`config.mk`:
```
export PLATFORM = asap7
export DESIGN_NAME = alu_matrix_sequencer
export DESIGN_NICKNAME = d
export VERILOG_FILES = /design/src/rtl/alu_matrix_sequencer.sv
export SDC_FILE = /design/constraint.sdc
export NUM_CORES = 1
export LEC_CHECK = 0
export BUFFER_PORTS_ARGS = -buffer_cell BUFx2_ASAP7_75t_R
export CELL_PAD_IN_SITES_DETAIL_PLACEMENT = 1
export CELL_PAD_IN_SITES_GLOBAL_PLACEMENT = 1
export CORE_MARGIN = 0.5
export CORE_UTILIZATION = 39
export CORNER = BC
export CTS_CLUSTER_SIZE = 25
export DETAILED_ROUTE_END_ITERATION = 16
export PLACE_DENSITY_LB_ADDON = 0.1
export SKIP_LAST_GASP = 1
export SLEW_MARGIN = 5
export SYNTH_ARGS = -nofsm -noshare
export SYNTH_HDL_FRONTEND = slang
export SYNTH_SLANG_ARGS = --single-unit
export TNS_END_PERCENT = 30
```
`constraint.sdc`:
```
# times in ps, capacitances in fF
create_clock -name clk -period 180 [get_ports clk]
set_input_delay 45 -clock clk [delete_from_list [all_inputs] [get_ports clk]]
set_output_delay 45 -clock clk [all_outputs]
set_load 1 [all_outputs]
```
`src/rtl/alu_matrix_sequencer.sv`:
```
// Job sequencer in front of the ALU matrix: accepts (opcode, length) commands and
// streams one element at a time through the ALU, returning results on a valid/ready port.
module alu_matrix_sequencer #(
    parameter int DATA_W  = 32,
    parameter int SEL_W   = 6,
    parameter int LEN_W   = 5,
    parameter int MAX_LEN = 16,
    parameter int ALU_LAT = 1
) (
    input  logic              clk,
    input  logic              reset,
    input  logic              cmd_valid,
    output logic              cmd_ready,
    input  logic [SEL_W-1:0]  cmd_op,
    input  logic [LEN_W-1:0]  cmd_len,
    input  logic              abort,
    input  logic              in_valid,
    output logic              in_ready,
    input  logic [DATA_W-1:0] in_data,
    output logic              out_valid,
    input  logic              out_ready,
    output logic [DATA_W-1:0] out_data,
    output logic              out_last,
    output logic [SEL_W-1:0]  alu_sel,
    output logic [DATA_W-1:0] alu_eleIn,
    input  logic [DATA_W-1:0] alu_eleOut,
    output logic              busy,
    output logic              done,
    output logic              err_len
);

    localparam int LAT_W = (ALU_LAT < 2) ? 1 : $clog2(ALU_LAT + 1);

    localparam logic [1:0] IDLE  = 2'd0;
    localparam logic [1:0] ISSUE = 2'd1;
    localparam logic [1:0] WAIT  = 2'd2;
    localparam logic [1:0] EMIT  = 2'd3;

    localparam logic [LEN_W-1:0] MAX_LEN_V = LEN_W'(MAX_LEN);
    localparam logic [LEN_W-1:0] ONE_LEN   = LEN_W'(1);
    localparam logic [LAT_W-1:0] LAT_INIT  = LAT_W'(ALU_LAT);
    localparam logic [LAT_W-1:0] ONE_LAT   = LAT_W'(1);

    logic [1:0]        state;
    logic [1:0]        state_next;
    logic              live;
    logic [SEL_W-1:0]  op_q;
    logic [LEN_W-1:0]  rem;
    logic [LAT_W-1:0]  lat_cnt;
    logic [DATA_W-1:0] ele_in_q;
    logic [DATA_W-1:0] out_data_q;
    logic              done_q;
    logic              err_len_q;

    logic cmd_fire;
    logic len_ok;
    logic in_take;
    logic out_take;
    logic capture;

    // live keeps cmd_ready low while reset is held and for the first edge after release
    assign cmd_ready = live && (state == IDLE);
    assign in_ready  = (state == ISSUE);
    assign out_valid = (state == EMIT);
    assign out_last  = out_valid && (rem == ONE_LEN);
    assign busy      = (state != IDLE);
    assign alu_sel   = busy ? op_q : '0;
    assign alu_eleIn = ele_in_q;
    assign out_data  = out_data_q;
    assign done      = done_q;
    assign err_len   = err_len_q;

    assign cmd_fire = cmd_valid && cmd_ready;
    assign len_ok   = (cmd_len != '0) && (cmd_len <= MAX_LEN_V);
    // abort outranks a coincident element handshake, so gated versions drive the datapath
    assign in_take  = in_valid && in_ready && !abort;
    assign out_take = out_ready && out_valid && !abort;
    assign capture  = (state == WAIT) && (lat_cnt == ONE_LAT) && !abort;

    always_comb begin
        state_next = state;
        case (state)
            IDLE: begin
                if (cmd_fire && len_ok) begin
                    state_next = ISSUE;
                end
            end
            ISSUE: begin
                if (abort) begin
                    state_next = IDLE;
                end else if (in_valid) begin
                    state_next = WAIT;
                end
            end
            WAIT: begin
                if (abort) begin
                    state_next = IDLE;
                end else if (lat_cnt == ONE_LAT) begin
                    state_next = EMIT;
                end
            end
            EMIT: begin
                if (abort) begin
                    state_next = IDLE;
                end else if (out_ready) begin
                    state_next = (rem == ONE_LEN) ? IDLE : ISSUE;
                end
            end
            default: state_next = IDLE;
        endcase
    end

    always_ff @(posedge clk or negedge reset) begin
        if (!reset) begin
            state <= IDLE;
            live  <= 1'b0;
        end else begin
            state <= state_next;
            live  <= 1'b1;
        end
    end

    always_ff @(posedge clk or negedge reset) begin
        if (!reset) begin
            op_q       <= '0;
            rem        <= '0;
            lat_cnt    <= '0;
            ele_in_q   <= '0;
            out_data_q <= '0;
            done_q     <= 1'b0;
            err_len_q  <= 1'b0;
        end else begin
            done_q    <= out_take && (rem == ONE_LEN);
            err_len_q <= cmd_fire && !len_ok;
            if (cmd_fire && len_ok) begin
                op_q <= cmd_op;
                rem  <= cmd_len;
            end
            if (in_take) begin
                ele_in_q <= in_data;
                lat_cnt  <= LAT_INIT;
            end else if ((state == WAIT) && (lat_cnt != '0)) begin
                lat_cnt <= lat_cnt - ONE_LAT;
            end
            if (capture) begin
                out_data_q <= alu_eleOut;
            end
            if (out_take) begin
                rem <= rem - ONE_LEN;
            end
        end
    end

endmodule

```
# Word level (Yosys, flattened, before mapping)
# Index checks and enable logic that the tools add are counted.
[classes]
muxes = 14
reduce_logical = 21
order_cmp = 1
eq_ne = 8
addsub = 2
[ops]
columns = ["cell", "count"]
rows = [
  ["two-way mux 2 bit", 7],
  ["logical AND 1 bit", 13],
  ["two-way mux 5 bit", 2],
  ["one-hot mux 2 bit (4 select lines)", 1],
  ["two-way mux 6 bit", 1],
  ["inequality test 3 bit, second input constant", 2],
  ["nonzero test 2 bit", 3],
  ["== test 5 x 1 -> 1 bit, second input constant", 1],
  ["<= comparator 5 bit, second input constant", 1],
  ["nonzero test 5 bit", 1],
  ["subtractor 5 x 1 -> 5 bit, second input constant", 1],
  ["== test 2 bit, second input constant", 2],
  ["AND reduction 4 bit", 1],
  ["two-way mux 1 bit", 3],
  ["inequality test 3 x 2 -> 1 bit, second input constant", 1],
  ["== test 2 x 1 -> 1 bit, second input constant", 1],
  ["zero test 1 bit", 2],
  ["zero test 2 bit", 1],
  ["inequality test 2 x 1 -> 1 bit, second input constant", 1],
  ["subtractor 1 bit, second input constant", 1],
]
[totals]
output_inout_bits = 77
register_bits = 81

# Depth between registers and ports, before layout
# Gate-level depths: netlist of the first run.
[logic_depth]
depth_word = 6
ltp_mapped = 7
ltp_nobuf = 4

# Worst setup path before layout of the first run
# No wires, ideal clock.
[synth_timing]
kind = "reg-to-reg"
startpoint = "reg state[0]"
endpoint = "reg ele_in_q[13] (netlist: alu_eleIn[13])"
path_buffers = 3
setup_ps = 14.6
synth_period_minus_slack_ps = 168.1
arrival_ps = 153.5
path_stages_with_launch = 7
path_slack_ps = 11.9
required_time_ps = 165.4
path_cell_list = "DFFASRHQNx1 -> BUFx6f -> INVx2 -> AND4x1 -> BUFx6f -> BUFx3 -> AO21x2"
[synth_via]
elab_chain_cells = 3
[synth_rtl]
columns = ["element", "line_no", "text"]
rows = [
  ["start: declaration", "44", "logic [1:0] state;"],
  ["start signal: assignment", "118", "state <= state_next;"],
  ["== test 2 x 1 -> 1 bit", "63", "assign in_ready = (state == ISSUE);"],
  ["logical AND 1 bit (2 in a row)", "76", "assign in_take = in_valid && in_ready && !abort;"],
  ["end signal: assignment", "140", "ele_in_q <= in_data;"],
  ["end: declaration", "50", "logic [DATA_W-1:0] ele_in_q;"],
]
# Every way passes these cells.
# A chain may end at the register's enable or synchronous reset.

# Final worst setup path of the first run
[layout_timing]
startpoint = "reg rem[2]"
endpoint = "out out_last"
[layout_via]
elab_chain_cells = 2
[layout_rtl]
columns = ["element", "line_no", "text"]
rows = [
  ["start: declaration", "48", "logic [LEN_W-1:0] rem;"],
  ["start signal: assignment", "137", "rem <= cmd_len;"],
  ["start signal: assignment", "149", "rem <= rem - ONE_LEN;"],
  ["== test 5 x 1 -> 1 bit", "65", "assign out_last = out_valid && (rem == ONE_LEN);"],
  ["logical AND 1 bit", "65", ""],
  ["end: declaration", "23", "output logic out_last,"],
]
# Every way passes these cells.

==> impl_metrics.toml, run 1 <==
[clock_network]
clockRootBuffer = "BUFx4"
clockBufferDepth = 2
cts.reportedPaths.clkPinSlew_ps = 19
htree_levels = 3
clock_latency_ps = 48
numCtsBuffers = 9
clkSinkCount = 81
cts_tree = "built"

[worst_setup_path]
critical_path_arrival_ps = 165
rr_worst_depth = 6
worst_ep_required_time_ps = 135
worstSetupStartpointType = "register"
end_kind = "output port"
crit_path_max_fanout = 2
worst-setup-path-type = "register to output port"

[floorplan]
die_h_um = 12.9
pin_count = 158
core_um2 = 137
core.rowCount = 43
die-area_um2 = 167
die_w_um = 12.9
start_util_pct = 40.3

[synthesis]
yosysTopAreaCell = "DFFASRHQNx1"
synth_area_leaders = "DFFASRHQNx1 (55%), NOR2x1 (12%), AO21x1 (9.6%)"
synth_cell_types = 31
syn_area_per_cell_um2 = 0.147
synth_top_area_share_pct = 55.4
synth-seq-cells = 81
yosysWarningCount = 1
syn_area_um2 = 55.4
synth.yosys.seq_area_share_pct = 55.4
syn_inst = 377

[timing]
finalWorstSetupSlack_ps = -30.1
setup_tns_ps = -682
max_freq_ghz = 4.76
drv_slew = 0
finalCritPeriodShare_pct = 117
fin_crit_ps = 210
max-slew-margin-rel_pct = 76.3
fin_skew_ps = 3.12
hold_violations = 0
fin_hold_ws_ps = 2.88
rsz0062_at_grt = "true"
setup_viol = 73
worstMarginPinSlew_ps = 75.7

[drt]
final_antenna_net_count = 0
post_drt_wl_per_cell_um = 1.64
drc_errors = 0
vias = 4169
drt_pass1_iterations = 3
via_per_inst = 5.67
dr.first_iter.drc_count = 76
routed_wl_um = 1200

[layout]
nNetsFinal = 725
drive_gt1_share_pct = 37.9
layout_common_cells = "BUFx2 (151), TIEHIx1 (82), DFFASRHQNx1 (81)"
syn_to_final_growth_pct = 38.5
layout_commonest_cell = "BUFx2"
antenna_cells = 0
fillers = 1093

[grt]
grt_use_total_pct = 8.89
grt_max_degree = 29
grt_pass1_wl_um = 1900
grt_pass1_vias = 4286
overflow = 0

[power_and_ir_drop]
finalPower_mw = 3.40
p_leak_nw = 36.3
power_density_nw_per_um2 = 44400
vdd.ir_drop.worst_mv = 13.4

[run_status]
status = "complete, but fails checks"
violations = "negative setup slack"

[placement]
hpwl_um = 910
dp_slack_ps = 0.397
gp_congestion = 0.544
portBuffers = 157

[min_path]
min_path_type = "primary input to asynchronous set/reset pin"

[flow_run]
drv_cap = 0
cell families after synthesis:
group | Yosys count | synth area share [%]
other | 1 | 0.0790
buffers and inverters | 98 | 10.8
and+or+nand+nor | 103 | 17.1
DFF | 81 | 55.4
AOI/OAI and AO/OA | 92 | 16.1
xor gates and xnor gates | 2 | 0.605
layout make-up:
type / instances / area, µm² / area share, %
tie cells: 82 / 3.59 / 4.68
well taps: 86 / 2.51 / 3.27
flip-flops and latches: 81 / 30.7 / 40.0
multi-input cells: 198 / 18.9 / 24.7
clock inverters: 1 / 0.0729 / 0.0950
clock buffers: 15 / 1.82 / 2.38
repair buffers: 192 / 15.6 / 20.3
inverters: 80 / 3.54 / 4.62
timing repair:
item | 4_1_cts | 5_1_grt
hold buffers | 0 | 0
pin swaps | 4 | 2
setup buffers | 6 | 8
setup endpoints to repair | 14 | 38
cloned | 1 | 0
gates resized for setup | 6 | 11
per-stage QoR:
step                      instance area [µm²]  utilization [%]  std cells
final                                    76.7             55.9        735
after global routing                     76.7             55.9        735
after CTS                                75.6             55.0        727
after detailed placement                 72.8             53.0        704
after global placement                   72.8             53.0        704
after floorplan                          58.9                -        458
critical path, cell delays in order, from the launching register on:
cell         delay [ps]
DFFASRHQNx1          46
AND3x1               22
AND3x1               22
AND2x2               15
BUFx3                12
cell usage after synthesis, drive strengths merged:
cell	instances
AO32	3
AOI221	1
AO221	1
OR4	2
OA211	1
AOI21	7
BUF	18
AND2	10
NAND2	3
XNOR2	2
AND4	1
AOI211	1
OA21	4
AND5	3
NOR2	75
TIEHI	1
INV	80
AO21	74
AND3	7
DFFASRHQN	81
OR3	2
routing by layer:
layer / wire length [µm] / GRT usage, %
M7: 0 / 0
M5: 92 / 4.83
M2: 447 / 18.8
M6: 0 / 0
M3: 571 / 17.4
M4: 91 / 2.86
flip-flops by register name, summed over array words and instances, names as in the netlist:
| register | cells |
|---|---|
| done | 1 |
| err_len | 1 |
| out_data | 32 |
| alu_eleIn | 32 |
| op_q | 6 |
| state | 2 |
| lat_cnt | 1 |
| rem | 5 |
| live | 1 |
where the power goes:
group	total, mW	internal (mW)	switching [mW]	leakage, nW
Clock	0.474	0.248	0.226	1.51
Sequential	1.40	1.15	0.246	9.48
Combinational	1.53	0.899	0.631	25.3
Total	3.40	2.30	1.10	36.3
final timing paths:
check,slack [ps],from,to
setup / recovery,-30,rem[2],out_last
hold / removal,3,reset,op_q[0]
setup reg to reg,-15,state[1],out_data[2]
hold reg to reg,50,out_data[16],out_data[16]
max in group asynchronous,115,reset,alu_eleIn[19]
min in group clk,7,cmd_op[2],op_q[2]
No activity file was read; power rests on OpenSTA's default activity.
==> run 2: changes to the inputs <==
--- a/config.mk
+++ b/config.mk
@@ -9,4 +9,5 @@
 export CELL_PAD_IN_SITES_DETAIL_PLACEMENT = 1
 export CELL_PAD_IN_SITES_GLOBAL_PLACEMENT = 1
+export CORE_ASPECT_RATIO = 1.5
 export CORE_MARGIN = 0.5
 export CORE_UTILIZATION = 39
==> constraint.sdc (replaced) <==
# times in ps, capacitances in fF
create_clock -name clk -period 180 [get_ports clk]
set_input_delay 45 -clock clk [delete_from_list [all_inputs] [get_ports clk]]
set_output_delay 45 -clock clk [all_outputs]
set_load 10 [all_outputs]
==> run 2 against run 1 <==
Effect of this change:
- the flow still finishes with violations (negative setup slack)
- wire length rose by 2.0%
- setup slack got worse by 5.2 ps
- fmax fell by 2.4%
==> impl_metrics.toml, run 2 (synthesis results as in run 1) <==
[grt]
overflow = 0
grt_pass1_vias = 4235
grt_use_total_pct = 9.13
grt_max_degree = 25
grt_pass1_wl_um = 1930

[placement]
gp_congestion = 0.534
hpwl_um = 975
portBuffers = 157
dp_slack_ps = -6.78

[layout]
nNetsFinal = 719
fillers = 1064
layout_commonest_cell = "BUFx2"
layout_common_cells = "BUFx2 (142), TIEHIx1 (82), DFFASRHQNx1 (81)"
antenna_cells = 0
finalCoreUtilization_pct = 56.0
drive_gt1_share_pct = 38.2
syn_to_final_growth_pct = 39.9

[worst_setup_path]
worstSetupStartpointType = "register"
cp_cell_sequence = "AND3x1, AND3x1, AND2x2, BUFx6f"
critical_path_arrival_ps = 170
end_kind = "output port"
crit_path_frequent_cell = "AND3x1"
critPathTopFamily = "simple AND/OR/NAND/NOR gates"
slowest_delay_ps = 45
cp_slowest_cell = "DFFASRHQNx1"
crit_path_max_fanout = 2
critPathBufInv = 1
worst_ep_required_time_ps = 135
worst-setup-path-type = "register to output port"

[drt]
drc_errors = 0
post_drt_wl_per_cell_um = 1.64
routed_wl_um = 1230
drt_pass1_iterations = 3
vias = 4062
final_antenna_net_count = 0
dr.first_iter.drc_count = 96
via_per_inst = 5.44

[clock_network]
clkSinkCount = 81
cts.reportedPaths.clkPinSlew_ps = 18
clockRootBuffer = "BUFx4"
clockBufferDepth = 2
clock_latency_ps = 48
htree_levels = 3
numCtsBuffers = 9
cts_tree = "built"

[timing]
fin_crit_ps = 215
setup_tns_ps = -332
fin_skew_ps = 2.99
max_freq_ghz = 4.65
finalCritPeriodShare_pct = 120
max-slew-margin-rel_pct = 72.0
rsz0062_at_grt = "true"
setup_viol = 17
drv_slew = 0
hold_violations = 0
finalWorstSetupSlack_ps = -35.3
worstMarginPinSlew_ps = 89.6

[floorplan]
die_w_um = 10.7
die_h_um = 15.6
core_um2 = 138
start_util_pct = 40.0
die-area_um2 = 167
core.rowCount = 53
pin_count = 158

[flow_run]
drv_cap = 0

[run_status]
status = "complete, but fails checks"
violations = "negative setup slack"

[power_and_ir_drop]
vdd.ir_drop.worst_mv = 15.2
p_comb_share_pct = 58.2
netSwitchingFraction_pct = 47.8
internal-power_mw = 2.35
clkPwrFrac_pct = 10.4
p_seq_share_pct = 31.3
p_leak_nw = 36.4
p_switching_mw = 2.15
power_density_nw_per_um2 = 58100

[min_path]
min_path_type = "primary input to asynchronous set/reset pin"
## run 2: cell count changes in the layout (fill, tap and decap cells not counted), sizes merged
cell and change:
AND2 -1, BUF -7
## run 2: repair_timing
item                       4_1_cts  5_1_grt
gates resized for setup         14       35
hold buffers                     0        0
setup buffers                    0        8
setup endpoints to repair       11       50
pin swaps                        2        3
## run 2: metal layers
layer	wire, µm	vias up	track usage, %	part of all wire [%]
M1	-	1600	-	-
M2	391	2127	17.7	32
M3	655	235	19.9	53
M4	108	100	3.21	8.8
M5	69	0	3.67	5.6
M6	0	0	0	0
M7	0	-	0	0
## run 2: path summary, 6_finish.rpt
check	from	to	slack [ps]	cells past startpoint
max in group asynchronous	reset	out_data[21]	111	2
hold reg to reg	out_data[16]	out_data[16]	51	2
setup / recovery	rem[2]	out_last	-35	4
min in group clk	in_data[15]	alu_eleIn[15]	8	2
hold / removal	reset	out_data[25]	2	1
setup reg to reg	state[0]	state[0]	-8	6
## run 2: power groups by stage
stage | clock, mW | sequential, mW | combinational [mW]
final | 0.470 | 1.41 | 2.62
after detailed placement | 0 | 1.42 | 2.49
after floorplan | 0 | 1.40 | 1.97
after global routing | 0.495 | 1.43 | 2.70
after CTS | 0.477 | 1.41 | 2.52
after global placement | 0 | 1.42 | 2.47
## run 2: final cells by class
type	count	area [µm²]	share of cell area, %
sequential	81	30.7	39.6
multi-input combinational	197	19.1	24.7
timing repair buffer	187	15.6	20.2
tie	82	3.59	4.63
inverter	80	3.54	4.57
tap	106	3.09	3.99
clock buffer	13	1.74	2.24
clock inverter	1	0.0875	0.113
## run 2: metrics by stage
step	hold slack (ps)	cells	total power [mW]	instance area [µm²]
5_1_grt	0.735	747	4.63	77.5
3_5_place_dp	49.5	725	3.91	73.5
6_report	1.58	747	4.50	77.5
3_3_place_gp	49.4	725	3.88	73.5
2_1_floorplan	28.1	458	3.37	58.9
4_1_cts	5.03	739	4.40	75.7
## run 2: worst reg2reg max path, stage by stage (launching register included)
cell,delay (ps)
DFFASRHQNx1,50
AND2x4,26
BUFx3,20
AND3x4,27
NAND2x1,29
BUFx3,20
AOI211x1,12
==> run 3: changes to the inputs <==
ABC_AREA = 1   (was not set)
==> run 3 against run 2 <==
Effect of this change:
- the flow still finishes with violations (negative setup slack)
- clock power down 1%
- global-route usage up 0.78 points
- combinational power up 7%
- setup slack better by 1.6 ps
- hold slack worse by 0.43 ps
- cell area up 6.4%
- sequential cell count unchanged
- critical path type unchanged
==> impl_metrics.toml, run 3 <==
[clock_network]
numCtsBuffers = 9
cts.reportedPaths.clkPinSlew_ps = 18
htree_levels = 3
clock_latency_ps = 48
clockBufferDepth = 2
clockRootBuffer = "BUFx4"
clkSinkCount = 81
cts_tree = "built"

[drt]
dr.first_iter.drc_count = 72
via_per_inst = 5.57
routed_wl_um = 1380
dr_wl_m4_um = 113
wl_m2_um = 451
m3_length_um = 744
final_antenna_net_count = 0
post_drt_wl_per_cell_um = 1.74
drt_pass1_iterations = 3
vias = 4409
drc_errors = 0

[worst_setup_path]
critical_path_arrival_ps = 169
worstSetupStartpointType = "register"
crit_path_max_fanout = 4
worst_ep_required_time_ps = 135
worst-setup-path-type = "register to output port"
end_kind = "output port"

[grt]
grt_pass1_vias = 4518
overflow = 0
grt_use_total_pct = 9.91
grt_max_degree = 32
grt_pass1_wl_um = 2100

[layout]
drive_gt1_share_pct = 36.7
layout_commonest_cell = "BUFx2"
nNetsFinal = 760
fillers = 1114
finalCoreUtilization_pct = 58.2
layout_common_cells = "BUFx2 (149), TIEHIx1 (82), DFFASRHQNx1 (81)"
final_area_um2 = 82.5
syn_to_final_growth_pct = 46.9
antenna_cells = 0

[min_path]
min_path_type = "primary input to asynchronous set/reset pin"

[floorplan]
core_um2 = 142
start_util_pct = 39.6
die_w_um = 10.8
core.rowCount = 54
pin_count = 158
die-area_um2 = 169
die_h_um = 15.7

[power_and_ir_drop]
power_density_nw_per_um2 = 55700
p_leak_nw = 42.1
finalPower_mw = 4.60
vdd.ir_drop.worst_mv = 13.6

[synthesis]
synthArstFlopShare_pct = 100
syn_area_per_cell_um2 = 0.141
yosysWarningCount = 1
synth_area_leaders = "DFFASRHQNx1 (55%), AO21x1 (11%), NOR2x1 (8.1%)"
synth_cell_types = 20
yosys.cell_count.top_type = "INVx1"
yosysTopAreaCell = "DFFASRHQNx1"
synthFlopType = "DFFASRHQNx1"
synth-seq-cells = 81
syn_area_um2 = 56.2
synth.yosys.seq_area_share_pct = 54.7
syn_inst = 397
synth_top_area_share_pct = 54.7
synth_commonest_cells = "INVx1 (82), DFFASRHQNx1 (81), AO21x1 (72)"

[run_status]
violations = "negative setup slack"
status = "complete, but fails checks"

[timing]
fin_skew_ps = 3.61
max-slew-margin-rel_pct = 79.9
finalCritPeriodShare_pct = 119
finalWorstSetupSlack_ps = -33.7
hold_violations = 0
setup_viol = 88
drv_slew = 0
fin_crit_ps = 214
rsz0062_at_grt = "true"
setup_tns_ps = -1137
max_freq_ghz = 4.68
fin_hold_ws_ps = 1.15
worstMarginPinSlew_ps = 64.3

[placement]
hpwl_um = 1020
gp_congestion = 0.545
portBuffers = 157
place_area_um2 = 76.2

[flow_run]
drv_cap = 0
run 3: changes by cell type after synthesis, sizes merged, moves of 3 or more:
cell / previous run / this run
XOR2: 0 / 3
OA21: 4 / 1
OAI21: 0 / 14
AND3: 7 / 36
AO32: 3 / 0
AND2: 10 / 5
NOR2: 75 / 56
NAND3: 0 / 6
AOI21: 7 / 2
INV: 80 / 84
AND5: 3 / 0
NAND2: 3 / 19
run 3: kinds of logic (layout without fill, tap and decap cells):
kind of cell / Yosys count / in the layout / synth area share, %
DFF: 81 / 81 / 54.7
xor gates and xnor gates: 3 / 3 / 0.857
other: 1 / 82 / 0.0779
AOI/OAI and AO/OA: 89 / 89 / 14.7
and+or+nand+nor: 122 / 122 / 20.5
buffers and inverters: 101 / 306 / 9.16
run 3: per-stage QoR:
| step | worst slack, ps | cells |
|---|---|---|
| 6_report | -33.7 | 791 |
| 5_1_grt | -39.7 | 791 |
| 4_1_cts | -35.4 | 780 |
| 3_5_place_dp | -6.24 | 756 |
| 3_3_place_gp | -2.94 | 756 |
| 2_1_floorplan | -49.3 | 478 |
run 3: layout make-up:
type | count | area [µm²] | area share [%]
flip-flops and latches | 81 | 30.7 | 37.2
multi-input cells | 214 | 20.9 | 25.3
repair buffers | 207 | 18.5 | 22.5
inverters | 84 | 3.81 | 4.61
tie cells | 82 | 3.59 | 4.35
well taps | 108 | 3.15 | 3.82
clock buffers | 14 | 1.71 | 2.07
clock inverters | 1 | 0.0875 | 0.106
run 3: final timing paths:
path	cells after the start	endpoint	slack, ps	startpoint
max	4	cmd_ready	-34	state[1]
min	1	alu_eleIn[11]	1	reset
max reg2reg	11	rem[4]	-27	state[1]
min reg2reg	2	out_data[26]	48	out_data[26]
max in group asynchronous	2	alu_eleIn[19]	124	reset
min in group clk	2	alu_eleIn[10]	8	in_data[10]
run 3: worst max-delay path, cell delays in order (launching register included):
cell and delay, ps:
DFFASRHQNx1 56, NAND2x2 20, BUFx6f 18, NOR2x2 9, BUFx6f 18
run 3: power by group:
| part | internal [mW] | total (mW) | switching, mW |
|---|---|---|---|
| Sequential | 1.12 | 1.32 | 0.201 |
| Clock | 0.236 | 0.464 | 0.228 |
| Combinational | 0.993 | 2.81 | 1.82 |
| Total | 2.35 | 4.60 | 2.25 |
run 3: timing repair:
item                                    in CTS  in global routing
endpoints found under the setup margin      78                110
cloned                                       3                  4
setup buffers                                7                  7
pin swaps                                    1                 19
hold buffers                                 0                  0
gates resized for setup                     54                 18
hold endpoints to repair                     0                  0
run 3: per-layer routing:
metal	up-vias	global-route usage, %
M4	102	3.00
M1	1704	-
M5	2	3.82
M7	-	0
M2	2363	19.6
M3	238	21.7
M6	0	0
